### src/rtl/fp_pkg.sv
// Shared definitions for the floating-point alignment path.
// Field-width derivation, FSM states and vector layout indices.
package fp_pkg;

  function automatic int exp_w(input int size);
    return 5 + ($clog2(size) - 4) * 3;
  endfunction

  function automatic int frac_w(input int size);
    return size - exp_w(size) - 1;
  endfunction

  function automatic int bias(input int size);
    return (1 << (exp_w(size) - 1)) - 1;
  endfunction

  typedef enum logic [1:0] {
    IDLE,
    ALIGN,
    DONE
  } state_t;

  localparam int STICKY_BIT = 0;
  localparam int GUARD_BIT  = 1;

  function automatic int hidden_bit(input int frac);
    return frac + 2;
  endfunction

endpackage

### src/rtl/fp_align_if.sv
// Operand/result handshake bundle of the alignment stage.
// slave = alignment stage, master = producer/consumer side.
interface fp_align_if
  import fp_pkg::*;
#(
  parameter int SIZE = 64
);
  localparam int EXPONENT = exp_w(SIZE);
  localparam int FRACTION = frac_w(SIZE);
  localparam int W        = FRACTION + 4;

  logic                i_valid;
  logic                o_ready;
  logic [SIZE-2:0]     i_A;
  logic [SIZE-2:0]     i_B;
  logic                o_valid;
  logic                i_ready;
  logic [EXPONENT-1:0] o_exp;
  logic [W-1:0]        o_frct_A;
  logic [W-1:0]        o_frct_B;
  logic                o_swap;

  modport master (
    output i_valid, i_A, i_B, i_ready,
    input  o_ready, o_valid, o_exp,
    input  o_frct_A, o_frct_B, o_swap
  );

  modport slave (
    input  i_valid, i_A, i_B, i_ready,
    output o_ready, o_valid, o_exp,
    output o_frct_A, o_frct_B, o_swap
  );
endinterface

### src/rtl/fp_sticky_shr.sv
// Right shift by 0..STEP; every bit shifted out of
// the vector is OR-folded into the sticky LSB.
module fp_sticky_shr #(
  parameter int W    = 27,
  parameter int STEP = 4,
  parameter int SW   = $clog2(STEP + 1)
) (
  input  logic [W-1:0]  i_v,
  input  logic [SW-1:0] i_s,
  output logic [W-1:0]  o_v
);

  // select the k-bit shift and fold bits k..0 into bit 0
  always_comb begin
    o_v = i_v;
    for (int k = 1; k <= STEP; k++) begin
      if (i_s == SW'(k)) begin
        o_v    = i_v >> k;
        o_v[0] = |(i_v & ((W'(1) << (k + 1)) - W'(1)));
      end
    end
  end

endmodule

### src/rtl/fp_align.sv
// Iterative exponent alignment: shifts the smaller operand
// right by up to STEP bits per cycle, keeping guard/sticky.
module fp_align
  import fp_pkg::*;
#(
  parameter int SIZE = 64,
  parameter int STEP = 4
) (
  input logic      i_clk,
  input logic      i_rst_n,
  fp_align_if.slave bus
);

  localparam int EXPONENT = exp_w(SIZE);
  localparam int FRACTION = frac_w(SIZE);
  localparam int W        = FRACTION + 4;
  localparam int RW       = $clog2(W);
  localparam int SW       = $clog2(STEP + 1);

  state_t              state_q, state_d;
  logic [RW-1:0]       rem_q;
  logic [EXPONENT-1:0] exp_q;
  logic [W-1:0]        fa_q, fb_q;
  logic                swap_q;

  logic [EXPONENT-1:0] fe_a, fe_b, ee_a, ee_b, diff;
  logic                swap_c;
  logic [RW-1:0]       rem_c;
  logic [W-1:0]        va, vb, sm, sm_sh;
  logic [SW-1:0]       s;

  assign fe_a = bus.i_A[SIZE-2:FRACTION];
  assign fe_b = bus.i_B[SIZE-2:FRACTION];

  // unpack: subnormals behave as exponent 1 with no hidden bit
  always_comb begin
    ee_a   = (fe_a == '0) ? EXPONENT'(1) : fe_a;
    ee_b   = (fe_b == '0) ? EXPONENT'(1) : fe_b;
    swap_c = ee_b > ee_a;
    diff   = swap_c ? ee_b - ee_a : ee_a - ee_b;
    rem_c  = (32'(diff) >= W - 1) ? RW'(W - 1) : RW'(diff);
    va     = {1'b0, |fe_a, bus.i_A[FRACTION-1:0], 2'b00};
    vb     = {1'b0, |fe_b, bus.i_B[FRACTION-1:0], 2'b00};
  end

  assign sm = swap_q ? fa_q : fb_q;
  assign s  = (rem_q >= RW'(STEP)) ? SW'(STEP) : SW'(rem_q);

  fp_sticky_shr #(
    .W    (W),
    .STEP (STEP),
    .SW   (SW)
  ) u_shr (
    .i_v (sm),
    .i_s (s),
    .o_v (sm_sh)
  );

  // state register
  always_ff @(posedge i_clk or negedge i_rst_n) begin
    if (!i_rst_n) state_q <= IDLE;
    else          state_q <= state_d;
  end

  // next-state decode
  always_comb begin
    state_d = state_q;
    unique case (state_q)
      IDLE:
        if (bus.i_valid)
          state_d = (rem_c == '0) ? DONE : ALIGN;
      ALIGN:
        if (rem_q <= RW'(STEP)) state_d = DONE;
      DONE:
        if (bus.i_ready) state_d = IDLE;
      default: state_d = IDLE;
    endcase
  end

  // operand capture and per-cycle shift of the smaller vector
  always_ff @(posedge i_clk or negedge i_rst_n) begin
    if (!i_rst_n) begin
      rem_q  <= '0;
      exp_q  <= '0;
      fa_q   <= '0;
      fb_q   <= '0;
      swap_q <= 1'b0;
    end else begin
      unique case (state_q)
        IDLE:
          if (bus.i_valid) begin
            rem_q  <= rem_c;
            exp_q  <= swap_c ? ee_b : ee_a;
            fa_q   <= va;
            fb_q   <= vb;
            swap_q <= swap_c;
          end
        ALIGN: begin
          if (swap_q) fa_q <= sm_sh;
          else        fb_q <= sm_sh;
          rem_q <= rem_q - RW'(s);
        end
        default: ;
      endcase
    end
  end

  assign bus.o_ready  = (state_q == IDLE);
  assign bus.o_valid  = (state_q == DONE);
  assign bus.o_exp    = exp_q;
  assign bus.o_frct_A = fa_q;
  assign bus.o_frct_B = fb_q;
  assign bus.o_swap   = swap_q;

endmodule

### src/flat_wrapper.sv
// flat-port wrapper written by rule: the top's interface ports become plain ports
module fp_align_flat import fp_pkg::*;
#(
  parameter int SIZE = 64,
  parameter int STEP = 4
)
  (i_clk, i_rst_n, bus_i_valid, bus_i_A, bus_i_B, bus_i_ready, bus_o_ready, bus_o_valid, bus_o_exp, bus_o_frct_A, bus_o_frct_B, bus_o_swap);
  fp_align_if #(.SIZE(SIZE)) bus_i ();
  input logic i_clk;
  input logic i_rst_n;
  input wire logic [$bits(bus_i.i_valid)-1:0] bus_i_valid;
  input wire logic [$bits(bus_i.i_A)-1:0] bus_i_A;
  input wire logic [$bits(bus_i.i_B)-1:0] bus_i_B;
  input wire logic [$bits(bus_i.i_ready)-1:0] bus_i_ready;
  output wire logic [$bits(bus_i.o_ready)-1:0] bus_o_ready;
  output wire logic [$bits(bus_i.o_valid)-1:0] bus_o_valid;
  output wire logic [$bits(bus_i.o_exp)-1:0] bus_o_exp;
  output wire logic [$bits(bus_i.o_frct_A)-1:0] bus_o_frct_A;
  output wire logic [$bits(bus_i.o_frct_B)-1:0] bus_o_frct_B;
  output wire logic [$bits(bus_i.o_swap)-1:0] bus_o_swap;
  assign bus_i.i_valid = bus_i_valid;
  assign bus_i.i_A = bus_i_A;
  assign bus_i.i_B = bus_i_B;
  assign bus_i.i_ready = bus_i_ready;
  assign bus_o_ready = bus_i.o_ready;
  assign bus_o_valid = bus_i.o_valid;
  assign bus_o_exp = bus_i.o_exp;
  assign bus_o_frct_A = bus_i.o_frct_A;
  assign bus_o_frct_B = bus_i.o_frct_B;
  assign bus_o_swap = bus_i.o_swap;
  fp_align #(.SIZE(SIZE), .STEP(STEP)) u_core (.i_clk(i_clk), .i_rst_n(i_rst_n), .bus(bus_i));
endmodule
### config.mk
export PLATFORM = ihp-sg13g2
export DESIGN_NAME = fp_align_flat
export DESIGN_NICKNAME = d
export VERILOG_FILES = /design/src/rtl/fp_pkg.sv /design/src/rtl/fp_align_if.sv /design/src/rtl/fp_sticky_shr.sv /design/src/rtl/fp_align.sv /design/src/flat_wrapper.sv
export SDC_FILE = /design/constraint.sdc
export NUM_CORES = 1
export LEC_CHECK = 0
export BUFFER_PORTS_ARGS = -buffer_cell sg13g2_buf_2
export CAP_MARGIN = 30
export CORE_MARGIN = 20
export CORE_UTILIZATION = 30
export CTS_CLUSTER_SIZE = 6
export DETAILED_ROUTE_END_ITERATION = 8
export GPL_TIMING_DRIVEN = 0
export HOLD_SLACK_MARGIN = 0.12
export PLACE_DENSITY_LB_ADDON = 0.3
export REMOVE_ABC_BUFFERS = 1
export SYNTH_ARGS = -nofsm -noshare
export SYNTH_HDL_FRONTEND = slang
export SYNTH_SLANG_ARGS = --single-unit
### constraint.sdc
create_clock -name i_clk -period 2.75 [get_ports i_clk]
set_clock_uncertainty 0.1 [all_clocks]
set_input_delay 0.825 -clock i_clk [delete_from_list [all_inputs] [get_ports i_clk]]
set_output_delay 0.825 -clock i_clk [all_outputs]
set_load 0.1 [all_outputs]
==> flow_metrics.env, run 1 <==
export IMPL_antenna_found_initial=0
export IMPL_fin_nets=1731
export IMPL_rsz0062_at_grt="yes"
export IMPL_grt_pass1_wl_um=81100
export IMPL_path_clk_slew_ns=0.03
export IMPL_power_frac_comb=0.566
export IMPL_avgSynthCellArea_um2=14.5
export IMPL_place_detailed_hpwl_um=45000
export IMPL_yosys_top_cells_count="205 x a21oi_1, 177 x nor2_1, 137 x mux2_1, 132 x dfrbpq_1, 102 x nand2_1"
export IMPL_peakVddDrop_uv=7770
export IMPL_violations="fanout limit"
export IMPL_drc=0
export IMPL_cellInternalPower_uw=8480
export IMPL_yosys_warnings=1
export IMPL_min_period_ns=2.74
export IMPL_synth_simple_area_share=0.214
export IMPL_cts_root_buf="buf_8"
export IMPL_yosysUniqueCellTypes=36
export IMPL_slew_viol_final=0
export IMPL_crit_buf_inv=5
export IMPL_worst_slew_pin_slew_ns=0.355
export IMPL_crit_path_end_kind="flop"
export IMPL_fmax_mhz=365
export IMPL_rows=63
export IMPL_power_frac_seq=0.274
export IMPL_hold_buffers=0
export IMPL_io_pins=256
export IMPL_cp_arrival_ns=2.89
export IMPL_yosysSeqAreaShare=0.368
export IMPL_coreArea_um2=57500
export IMPL_clkPwrFrac=0.159
export IMPL_dr_first_iter_drc_count=430
export IMPL_ys_ff_latch=132
export IMPL_nWellTaps=0
export IMPL_finalInstanceArea_um2=22000
export IMPL_powerDensity_nw_per_um2=729
export IMPL_clockBufferDepth=3
export IMPL_cp_start_kind="primary input"
export IMPL_hp_class="reg2reg"
export IMPL_cp_top_family="simple AND/OR/NAND/NOR gates"
export IMPL_drive_above_1_share=0.204
export IMPL_area_growth_pct=25.4
export IMPL_vias_per_cell=6.39
export IMPL_first_pass_iters=4
export IMPL_cts_made_buffers=49
export IMPL_synth_largest_area_cell="dfrbpq_1"
export IMPL_drtAntennaViolNets=0
export IMPL_hold_viol_final=0
export IMPL_crit_slowest_cell="and3_2"
export IMPL_synthCells=1213
export IMPL_crit_start="bus_i_A[56]"
export IMPL_fin_cells=1603
export IMPL_r2r_start="u_core.rem_q[5]$_DFFE_PN0P_"
export IMPL_htree_levels=5
export IMPL_cap_violations=0
export IMPL_cp_required_ns=2.90
export IMPL_yosys_area_top_type_share=0.368
export IMPL_start_util=0.306
export IMPL_status="finished, violations left"
export IMPL_synthFlopType="dfrbpq_1"
export IMPL_synthMuxAreaShare=0.162
export IMPL_p_leak_uw=2.34
export IMPL_drv_fanout=1
export IMPL_synth_area_um2=17600
export IMPL_p_sw_frac=0.472
export IMPL_synth_compound_area_frac=0.181
export IMPL_cts_tree="done"
export IMPL_grt_usage=0.0897
export IMPL_critical_path_class="in2reg"
export IMPL_fin_crit_sh=0.997
export IMPL_insertedDiodeCount=0
export IMPL_synth_most_common_cell="a21oi_1"
export IMPL_fill_cells=3710
export IMPL_die_w_um=282
export IMPL_grt_max_degree=17
export IMPL_synth_xor_area_frac=0.0140
export IMPL_synth_area_leaders="dfrbpq_1 37%, mux2_1 14%, a21oi_1 11%, nor2_1 7.3%, o21ai_1 5.2%"
export IMPL_vias=10237
export IMPL_postPlaceCellArea_um2=20100
export IMPL_grt_pass1_vias=10466
export IMPL_route_detailed_wl_per_inst_um=35.1
export IMPL_cp_cell_sequence="buf_16 -> nor4_2 -> nand3_1 -> o21ai_1 -> buf_2 -> xnor2_1 -> nand4_1 -> o21ai_1 -> buf_2 -> buf_8 -> buf_16 -> mux2_1 -> a221oi_1 -> xnor2_1 -> and3_2 -> a21o_1"
export IMPL_setup_viol=0
export IMPL_cts_sinks=132
export IMPL_slew_headroom=0.858
export IMPL_clk_latency_ns=0.38
export IMPL_place_gp_congestion=0.603
export IMPL_die_height_um=282
export IMPL_critical_path_peak_fanout=6
export IMPL_min_delay_start="u_core.bus.o_exp[7]$_DFFE_PN0P_"
export IMPL_p_sw_uw=7590
export IMPL_synth_comb_area_leader="simple AND/OR/NAND/NOR gates"
export IMPL_wl_um=56300
export IMPL_die_area_um2=79600
export IMPL_grt_ovfl_total=0
export IMPL_dpl_cell_count=1521
export IMPL_cpPeakStageDelay_ns=0.21
export IMPL_port_buffers=255
export IMPL_power_total_uw=16100
-- metrics by stage --
step | TNS (ns) | setup slack [ns] | utilization | hold WS [ns]
after floorplan | -196.80 | -1.98 | - | 0.235
after global placement | -514.99 | -4.46 | 0.329 | 0.178
after detailed placement | -6.49 | -0.849 | 0.349 | 0.179
after CTS | 0 | 0.0121 | 0.379 | 0.188
after global routing | -0.207 | -0.0750 | 0.383 | 0.203
final | 0 | 0.00717 | 0.383 | 0.185
-- cells in the final DEF, fill, tap and decap left out, types with 9 or more instances in the layout --
master	n
o21ai_1	101
a221oi_1	15
buf_2	249
nor3_1	63
nand3_1	12
nor2_1	174
dfrbpq_1	132
nand2_1	100
mux2_1	137
inv_1	21
buf_8	37
nor2b_1	24
a21oi_1	203
buf_1	182
nand2b_1	28
mux4_1	9
buf_16	19
and2_1	20
xor2_1	11
-- what timing repair did --
action,4_1_cts,5_1_grt
pin swaps,12,14
setup buffers,17,12
endpoints found under the setup margin,6,6
hold endpoints to repair,0,0
gates resized for setup,15,21
-- flip-flops by register name, indices dropped and copies added, names as in the netlist --
register,cells
u_core.bus.o_frct_B,56
u_core.bus.o_swap,1
u_core.state_q,2
u_core.rem_q,6
u_core.bus.o_frct_A,56
u_core.bus.o_exp,11
-- path summary, 6_finish.rpt --
| path | to | slack [ns] | cells after the start |
|---|---|---|---|
| setup / recovery | u_core.rem_q[3]$_DFFE_PN0P_ | 0.007 | 16 |
| hold / removal | u_core.bus.o_exp[7]$_DFFE_PN0P_ | 0.19 | 2 |
| hold reg to reg | u_core.bus.o_exp[7]$_DFFE_PN0P_ | 0.19 | 2 |
| min in group asynchronous | u_core.bus.o_exp[4]$_DFFE_PN0P_ | 0.76 | 2 |
| setup reg to reg | u_core.bus.o_frct_A[32]$_DFFE_PN0P_ | 0.48 | 12 |
| max in group asynchronous | u_core.bus.o_frct_A[6]$_DFFE_PN0P_ | 0.99 | 5 |
-- worst min-delay path, stage by stage (launching register included) --
cell and delay, ns:
dfrbpq_1 0.17, nand2_1 0.04, o21ai_1 0.04
-- cell type report --
cell class	count	area (um^2)	share of cell area
multi-input combinational	957	10100	0.457
inverter	17	92.5	0.00420
clock buffer	49	1500	0.0682
timing repair buffer	444	3900	0.177
sequential	132	6470	0.293
clock inverter	4	21.8	0.000988
-- logic make-up (layout without fill, tap and decap cells) --
logic type             count (synthesis)  in the layout
AO/OA/AOI/OAI                        336            336
XOR/XNOR                              17             17
buffers and inverters                124            514
flip-flops                           132            132
multiplexers                         147            147
AND/OR/NAND/NOR                      457            457
-- metal layers --
metal   global-route usage  wire, um
Metal5                   0         8
Metal4           0.0000540      1670
Metal3               0.150     26300
Metal2               0.215     28400
-- power by group through the flow --
stage	clock [uW]	sequential [uW]	combinational, uW
2_1_floorplan	0	7400	4020
3_3_place_gp	0	4680	8450
3_5_place_dp	0	4420	9050
4_1_cts	2570	4410	9090
5_1_grt	2670	4490	9720
6_report	2560	4410	9100
(Power assumes the default switching activity.)
==> run 2, diff against run 1 <==
==> constraint.sdc (replaced) <==
create_clock -name i_clk -period 2.56 [get_ports i_clk]
set_clock_uncertainty 0.1 [all_clocks]
set_input_delay 0.768 -clock i_clk [delete_from_list [all_inputs] [get_ports i_clk]]
set_output_delay 0.768 -clock i_clk [all_outputs]
set_load 0.1 [all_outputs]
==> flow_metrics.env, run 2 (synthesis gave the netlist of run 1 again) <==
export IMPL_status="finished, violations left"
export IMPL_violations="fanout limit, setup timing"
export IMPL_cp_cell_sequence="buf_16 -> buf_16 -> nor4_2 -> nand3_1 -> and4_1 -> a21o_2 -> a221oi_1 -> o21ai_1 -> buf_2 -> buf_8 -> buf_8 -> nand2b_1 -> a221oi_1 -> xnor2_1 -> and3_2 -> a21o_1"
export IMPL_rr_endpoint="u_core.bus.o_frct_A[32]$_DFFE_PN0P_"
export IMPL_insertedDiodeCount=0
export IMPL_grt_ovfl_total=0
export IMPL_peakVddDrop_uv=8350
export IMPL_drtAntennaViolNets=0
export IMPL_clkPwrFrac=0.159
export IMPL_cp_start_kind="primary input"
export IMPL_p_leak_uw=2.33
export IMPL_final_common_cell="buf_2"
export IMPL_fmax_mhz=375
export IMPL_io_pins=256
export IMPL_hold_depth=2
export IMPL_finalInstanceArea_um2=22100
export IMPL_powerDensity_nw_per_um2=781
export IMPL_fin_nets=1736
export IMPL_port_buffers=255
export IMPL_critical_path_peak_fanout=6
export IMPL_crit_path_end_kind="flop"
export IMPL_r2r_start="u_core.rem_q[5]$_DFFE_PN0P_"
export IMPL_coreArea_um2=57500
export IMPL_first_pass_iters=5
export IMPL_vias_per_cell=6.37
export IMPL_cts_tree="done"
export IMPL_place_gp_congestion=0.603
export IMPL_nWellTaps=0
export IMPL_min_period_ns=2.67
export IMPL_setup_slack_ns=-0.110
export IMPL_fin_cells=1608
export IMPL_clk_latency_ns=0.38
export IMPL_route_detailed_wl_per_inst_um=35.1
export IMPL_crit_start="bus_i_B[56]"
export IMPL_cts_root_buf="buf_8"
export IMPL_cp_required_ns=2.71
export IMPL_die_w_um=282
export IMPL_critical_path_class="in2reg"
export IMPL_fin_crit_sh=1.04
export IMPL_min_delay_start="u_core.bus.o_exp[7]$_DFFE_PN0P_"
export IMPL_multi_input_area_um2=10100
export IMPL_final_cell_mix="253 x buf_2, 203 x a21oi_1, 184 x buf_1, 174 x nor2_1, 137 x mux2_1"
export IMPL_start_util=0.306
export IMPL_crit_slowest_cell="a221oi_1"
export IMPL_wl_um=56500
export IMPL_dpl_cell_count=1521
export IMPL_grt_usage=0.0900
export IMPL_hp_class="reg2reg"
export IMPL_slew_viol_final=0
export IMPL_hold_buffers=0
export IMPL_power_frac_seq=0.274
export IMPL_postPlaceCellArea_um2=20100
export IMPL_vias=10235
export IMPL_r2r_cells=12
export IMPL_reg2reg_slack_ns=0.29
export IMPL_cellInternalPower_uw=9110
export IMPL_grt_pass1_vias=10499
export IMPL_cts_made_buffers=49
export IMPL_htree_levels=5
export IMPL_power_frac_comb=0.566
export IMPL_grt_pass1_wl_um=81400
export IMPL_drive_above_1_share=0.205
export IMPL_rsz0062_at_grt="yes"
export IMPL_grt_max_degree=17
export IMPL_cp_arrival_ns=2.81
export IMPL_path_clk_slew_ns=0.03
export IMPL_hold_path_endpoint="u_core.bus.o_exp[7]$_DFFE_PN0P_"
export IMPL_holdWs_ns=0.185
export IMPL_hold_viol_final=0
export IMPL_worst_slew_pin_slew_ns=0.374
export IMPL_p_sw_frac=0.472
export IMPL_cts_sinks=132
export IMPL_slew_headroom=0.851
export IMPL_antenna_found_initial=0
export IMPL_p_sw_uw=8150
export IMPL_cpPeakStageDelay_ns=0.21
export IMPL_rows=63
export IMPL_die_height_um=282
export IMPL_dr_first_iter_drc_count=486
export IMPL_area_growth_pct=25.8
export IMPL_drc=0
export IMPL_cap_violations=0
export IMPL_regArea_um2=6470
export IMPL_setup_viol=6
export IMPL_die_area_um2=79600
export IMPL_drv_fanout=1
export IMPL_clockBufferDepth=3
export IMPL_place_detailed_hpwl_um=45000
export IMPL_fill_cells=3713
## run 2: how the worst max path moves through the flow
stage                                                endpoint  cells past startpoint
after floorplan           u_core.bus.o_frct_B[32]$_DFFE_PN0P_                      6
after global placement    u_core.bus.o_frct_B[31]$_DFFE_PN0P_                      6
after detailed placement          u_core.rem_q[3]$_DFFE_PN0P_                     15
after CTS                         u_core.rem_q[3]$_DFFE_PN0P_                     14
after global routing              u_core.rem_q[3]$_DFFE_PN0P_                     16
final                             u_core.rem_q[3]$_DFFE_PN0P_                     16
## run 2: per-layer routing
layer / wire, um / GRT usage
Metal5: 6 / 0
Metal4: 1580 / 0.0000540
Metal3: 26300 / 0.150
Metal2: 28600 / 0.217
## run 2: repair_timing
| action | in CTS | in global routing |
|---|---|---|
| resized for setup | 26 | 12 |
| endpoints found under the hold margin | 0 | 0 |
| endpoints found under the setup margin | 7 | 6 |
| pin swaps | 17 | 11 |
| setup buffers | 22 | 12 |
## run 2: layout make-up
| cell class | instances | share of cell area |
|---|---|---|
| Sequential cell | 132 | 0.292 |
| Timing Repair Buffer | 449 | 0.179 |
| Inverter | 17 | 0.00418 |
| Multi-Input combinational cell | 957 | 0.455 |
| Clock inverter | 4 | 0.000984 |
| Clock buffer | 49 | 0.0680 |
## run 2: per-stage QoR
step            util  setup TNS, ns  total power [uW]  setup slack (ns)
6_report       0.385         -0.434             17300            -0.110
5_1_grt        0.385          -1.06             18100            -0.219
4_1_cts        0.381         -0.103             17300           -0.0542
3_5_place_dp   0.349          -8.64             14500            -0.982
3_3_place_gp   0.329        -556.85             14100             -4.65
2_1_floorplan      -        -220.29             12300             -2.17
## run 2: worst max-delay path: cells and delay by family
| family | cells | cell delay [ns] |
|---|---|---|
| XOR/XNOR | 1 | 0.13 |
| AO/OA/AOI/OAI | 5 | 0.78 |
| buffers and inverters | 5 | 0.40 |
| AND/OR/NAND/NOR | 5 | 0.72 |
## run 2: power groups by stage
stage               logic, uW  registers [uW]  clock network (uW)
floorplan                4320            7950                   0
global placement         9050            5030                   0
detailed placement       9720            4750                   0
CTS                      9780            4740                2760
global route            10400            4820                2870
finish                   9780            4730                2750
==> run 3, diff against run 2 <==
--- a/config.mk
+++ b/config.mk
@@ -9,7 +9,8 @@
 export CAP_MARGIN = 30
 export CORE_MARGIN = 20
 export CORE_UTILIZATION = 30
-export CTS_CLUSTER_SIZE = 6
+export CTS_BUF_LIST = sg13g2_buf_8
+export CTS_CLUSTER_SIZE = 4
 export DETAILED_ROUTE_END_ITERATION = 8
 export GPL_TIMING_DRIVEN = 0
 export HOLD_SLACK_MARGIN = 0.12
==> flow_metrics.env, run 3 (synthesis gave the netlist of run 1 again) <==
export IMPL_wl_um=56200
export IMPL_min_period_ns=2.74
export IMPL_final_common_cell="buf_2"
export IMPL_grt_pass1_vias=10501
export IMPL_drive_above_1_share=0.205
export IMPL_path_clk_slew_ns=0.03
export IMPL_fill_cells=3740
export IMPL_hp_class="reg2reg"
export IMPL_htree_levels=5
export IMPL_antenna_found_initial=0
export IMPL_cts_made_buffers=49
export IMPL_cp_start_kind="primary input"
export IMPL_peakVddDrop_uv=8540
export IMPL_port_buffers=255
export IMPL_io_pins=256
export IMPL_insertedDiodeCount=0
export IMPL_cp_arrival_ns=2.82
export IMPL_slew_viol_final=0
export IMPL_regArea_um2=6470
export IMPL_grt_pass1_wl_um=81200
export IMPL_powerDensity_nw_per_um2=768
export IMPL_crit_path_end_kind="flop"
export IMPL_cp_cell_sequence="buf_16 -> buf_16 -> nor4_2 -> nand3_1 -> and4_1 -> a21o_2 -> a221oi_1 -> o21ai_1 -> buf_2 -> buf_8 -> buf_8 -> nand2b_1 -> a221oi_1 -> xnor2_1 -> and3_2 -> a21o_1"
export IMPL_drc=0
export IMPL_drtAntennaViolNets=0
export IMPL_grt_usage=0.0899
export IMPL_fin_crit_sh=1.07
export IMPL_nWellTaps=0
export IMPL_cts_sinks=132
export IMPL_crit_slowest_cell="a221oi_1"
export IMPL_start_util=0.306
export IMPL_cp_required_ns=2.64
export IMPL_p_leak_uw=2.35
export IMPL_slew_headroom=0.856
export IMPL_dp_slack_ns=-0.982
export IMPL_status="finished, violations left"
export IMPL_critical_path_peak_fanout=6
export IMPL_clk_latency_ns=0.31
export IMPL_violations="fanout limit, setup timing"
export IMPL_rows=63
export IMPL_final_cell_mix="253 x buf_2, 203 x a21oi_1, 184 x buf_1, 174 x nor2_1, 137 x mux2_1"
export IMPL_cp_top_family="compound AO/OA/AOI/OAI gates"
export IMPL_grt_max_degree=17
export IMPL_hold_viol_final=0
export IMPL_place_gp_congestion=0.603
export IMPL_dr_first_iter_drc_count=471
export IMPL_multi_input_area_um2=10100
export IMPL_route_detailed_wl_per_inst_um=35.0
export IMPL_die_area_um2=79600
export IMPL_vias=10194
export IMPL_grt_ovfl_total=0
export IMPL_drv_fanout=1
export IMPL_critical_path_class="in2reg"
export IMPL_cts_root_buf="buf_8"
export IMPL_coreArea_um2=57500
export IMPL_place_detailed_hpwl_um=45000
export IMPL_cts_tree="done"
export IMPL_worst_slew_pin_slew_ns=0.360
export IMPL_cpPeakStageDelay_ns=0.21
export IMPL_fmax_mhz=365
export IMPL_first_pass_iters=4
export IMPL_crit_buf_inv=5
export IMPL_cap_violations=0
export IMPL_fin_nets=1736
export IMPL_rsz0062_at_grt="yes"
export IMPL_setup_viol=6
export IMPL_setup_slack_ns=-0.182
export IMPL_die_height_um=282
export IMPL_area_growth_pct=23.9
export IMPL_die_w_um=282
export IMPL_clockBufferDepth=3
export IMPL_power_total_uw=16700
export IMPL_vias_per_cell=6.34
-- run 3: final cells by class --
class | instances | share of cell area
Sequential cell | 132 | 0.297
Timing Repair Buffer | 449 | 0.182
Clock inverter | 4 | 0.00100
Multi-Input combinational cell | 957 | 0.463
Clock buffer | 49 | 0.0531
Inverter | 17 | 0.00425
-- run 3: layer usage --
metal	track usage	part of all wire	routed length [um]
Metal4	0	0.025	1420
Metal5	0	0.00011	6
Metal2	0.216	0.51	28600
Metal3	0.150	0.47	26200
-- run 3: timing repair --
| item | 4_1_cts | 5_1_grt |
|---|---|---|
| pin swaps | 18 | 12 |
| endpoints found under the setup margin | 9 | 6 |
| endpoints found under the hold margin | 0 | 0 |
| hold buffers | 0 | 0 |
| resized for setup | 26 | 12 |
| setup buffers | 22 | 12 |
-- run 3: metrics by stage --
| step | hold slack (ns) | cell area [um^2] | util | cells | TNS (ns) |
|---|---|---|---|---|---|
| finish | 0.185 | 21800 | 0.379 | 1608 | -0.860 |
| global route | 0.203 | 21800 | 0.379 | 1608 | -1.40 |
| floorplan | 0.235 | 16600 | - | 1106 | -220.29 |
| global placement | 0.178 | 18900 | 0.329 | 1361 | -556.85 |
| CTS | 0.188 | 21600 | 0.375 | 1596 | -0.479 |
| detailed placement | 0.179 | 20100 | 0.349 | 1521 | -8.64 |
-- run 3: path summary, 6_finish.rpt --
path,from,to,slack [ns],cells past startpoint
worst max-delay path,bus_i_B[56],u_core.rem_q[3]$_DFFE_PN0P_,-0.18,16
worst max register to register,u_core.rem_q[5]$_DFFE_PN0P_,u_core.bus.o_frct_A[32]$_DFFE_PN0P_,0.29,12
worst min-delay path,u_core.bus.o_exp[7]$_DFFE_PN0P_,u_core.bus.o_exp[7]$_DFFE_PN0P_,0.19,2
min in group asynchronous,i_rst_n,u_core.bus.o_exp[4]$_DFFE_PN0P_,0.77,2
worst min register to register,u_core.bus.o_exp[7]$_DFFE_PN0P_,u_core.bus.o_exp[7]$_DFFE_PN0P_,0.19,2
max in group asynchronous,i_rst_n,u_core.bus.o_frct_A[6]$_DFFE_PN0P_,0.76,5
-- run 3: tightest hold or removal path, delay by kind of cell (launching register included) --
kind             cells  cell delay (ns)
AO/OA/AOI/OAI        1             0.04
flip-flops           1             0.17
AND/OR/NAND/NOR      1             0.04
-- run 3: power by group --
part	switching [uW]	internal, uW	total [uW]
registers	496	4240	4730
clock network	810	1410	2220
logic	6750	3020	9770
total	8060	8660	16700
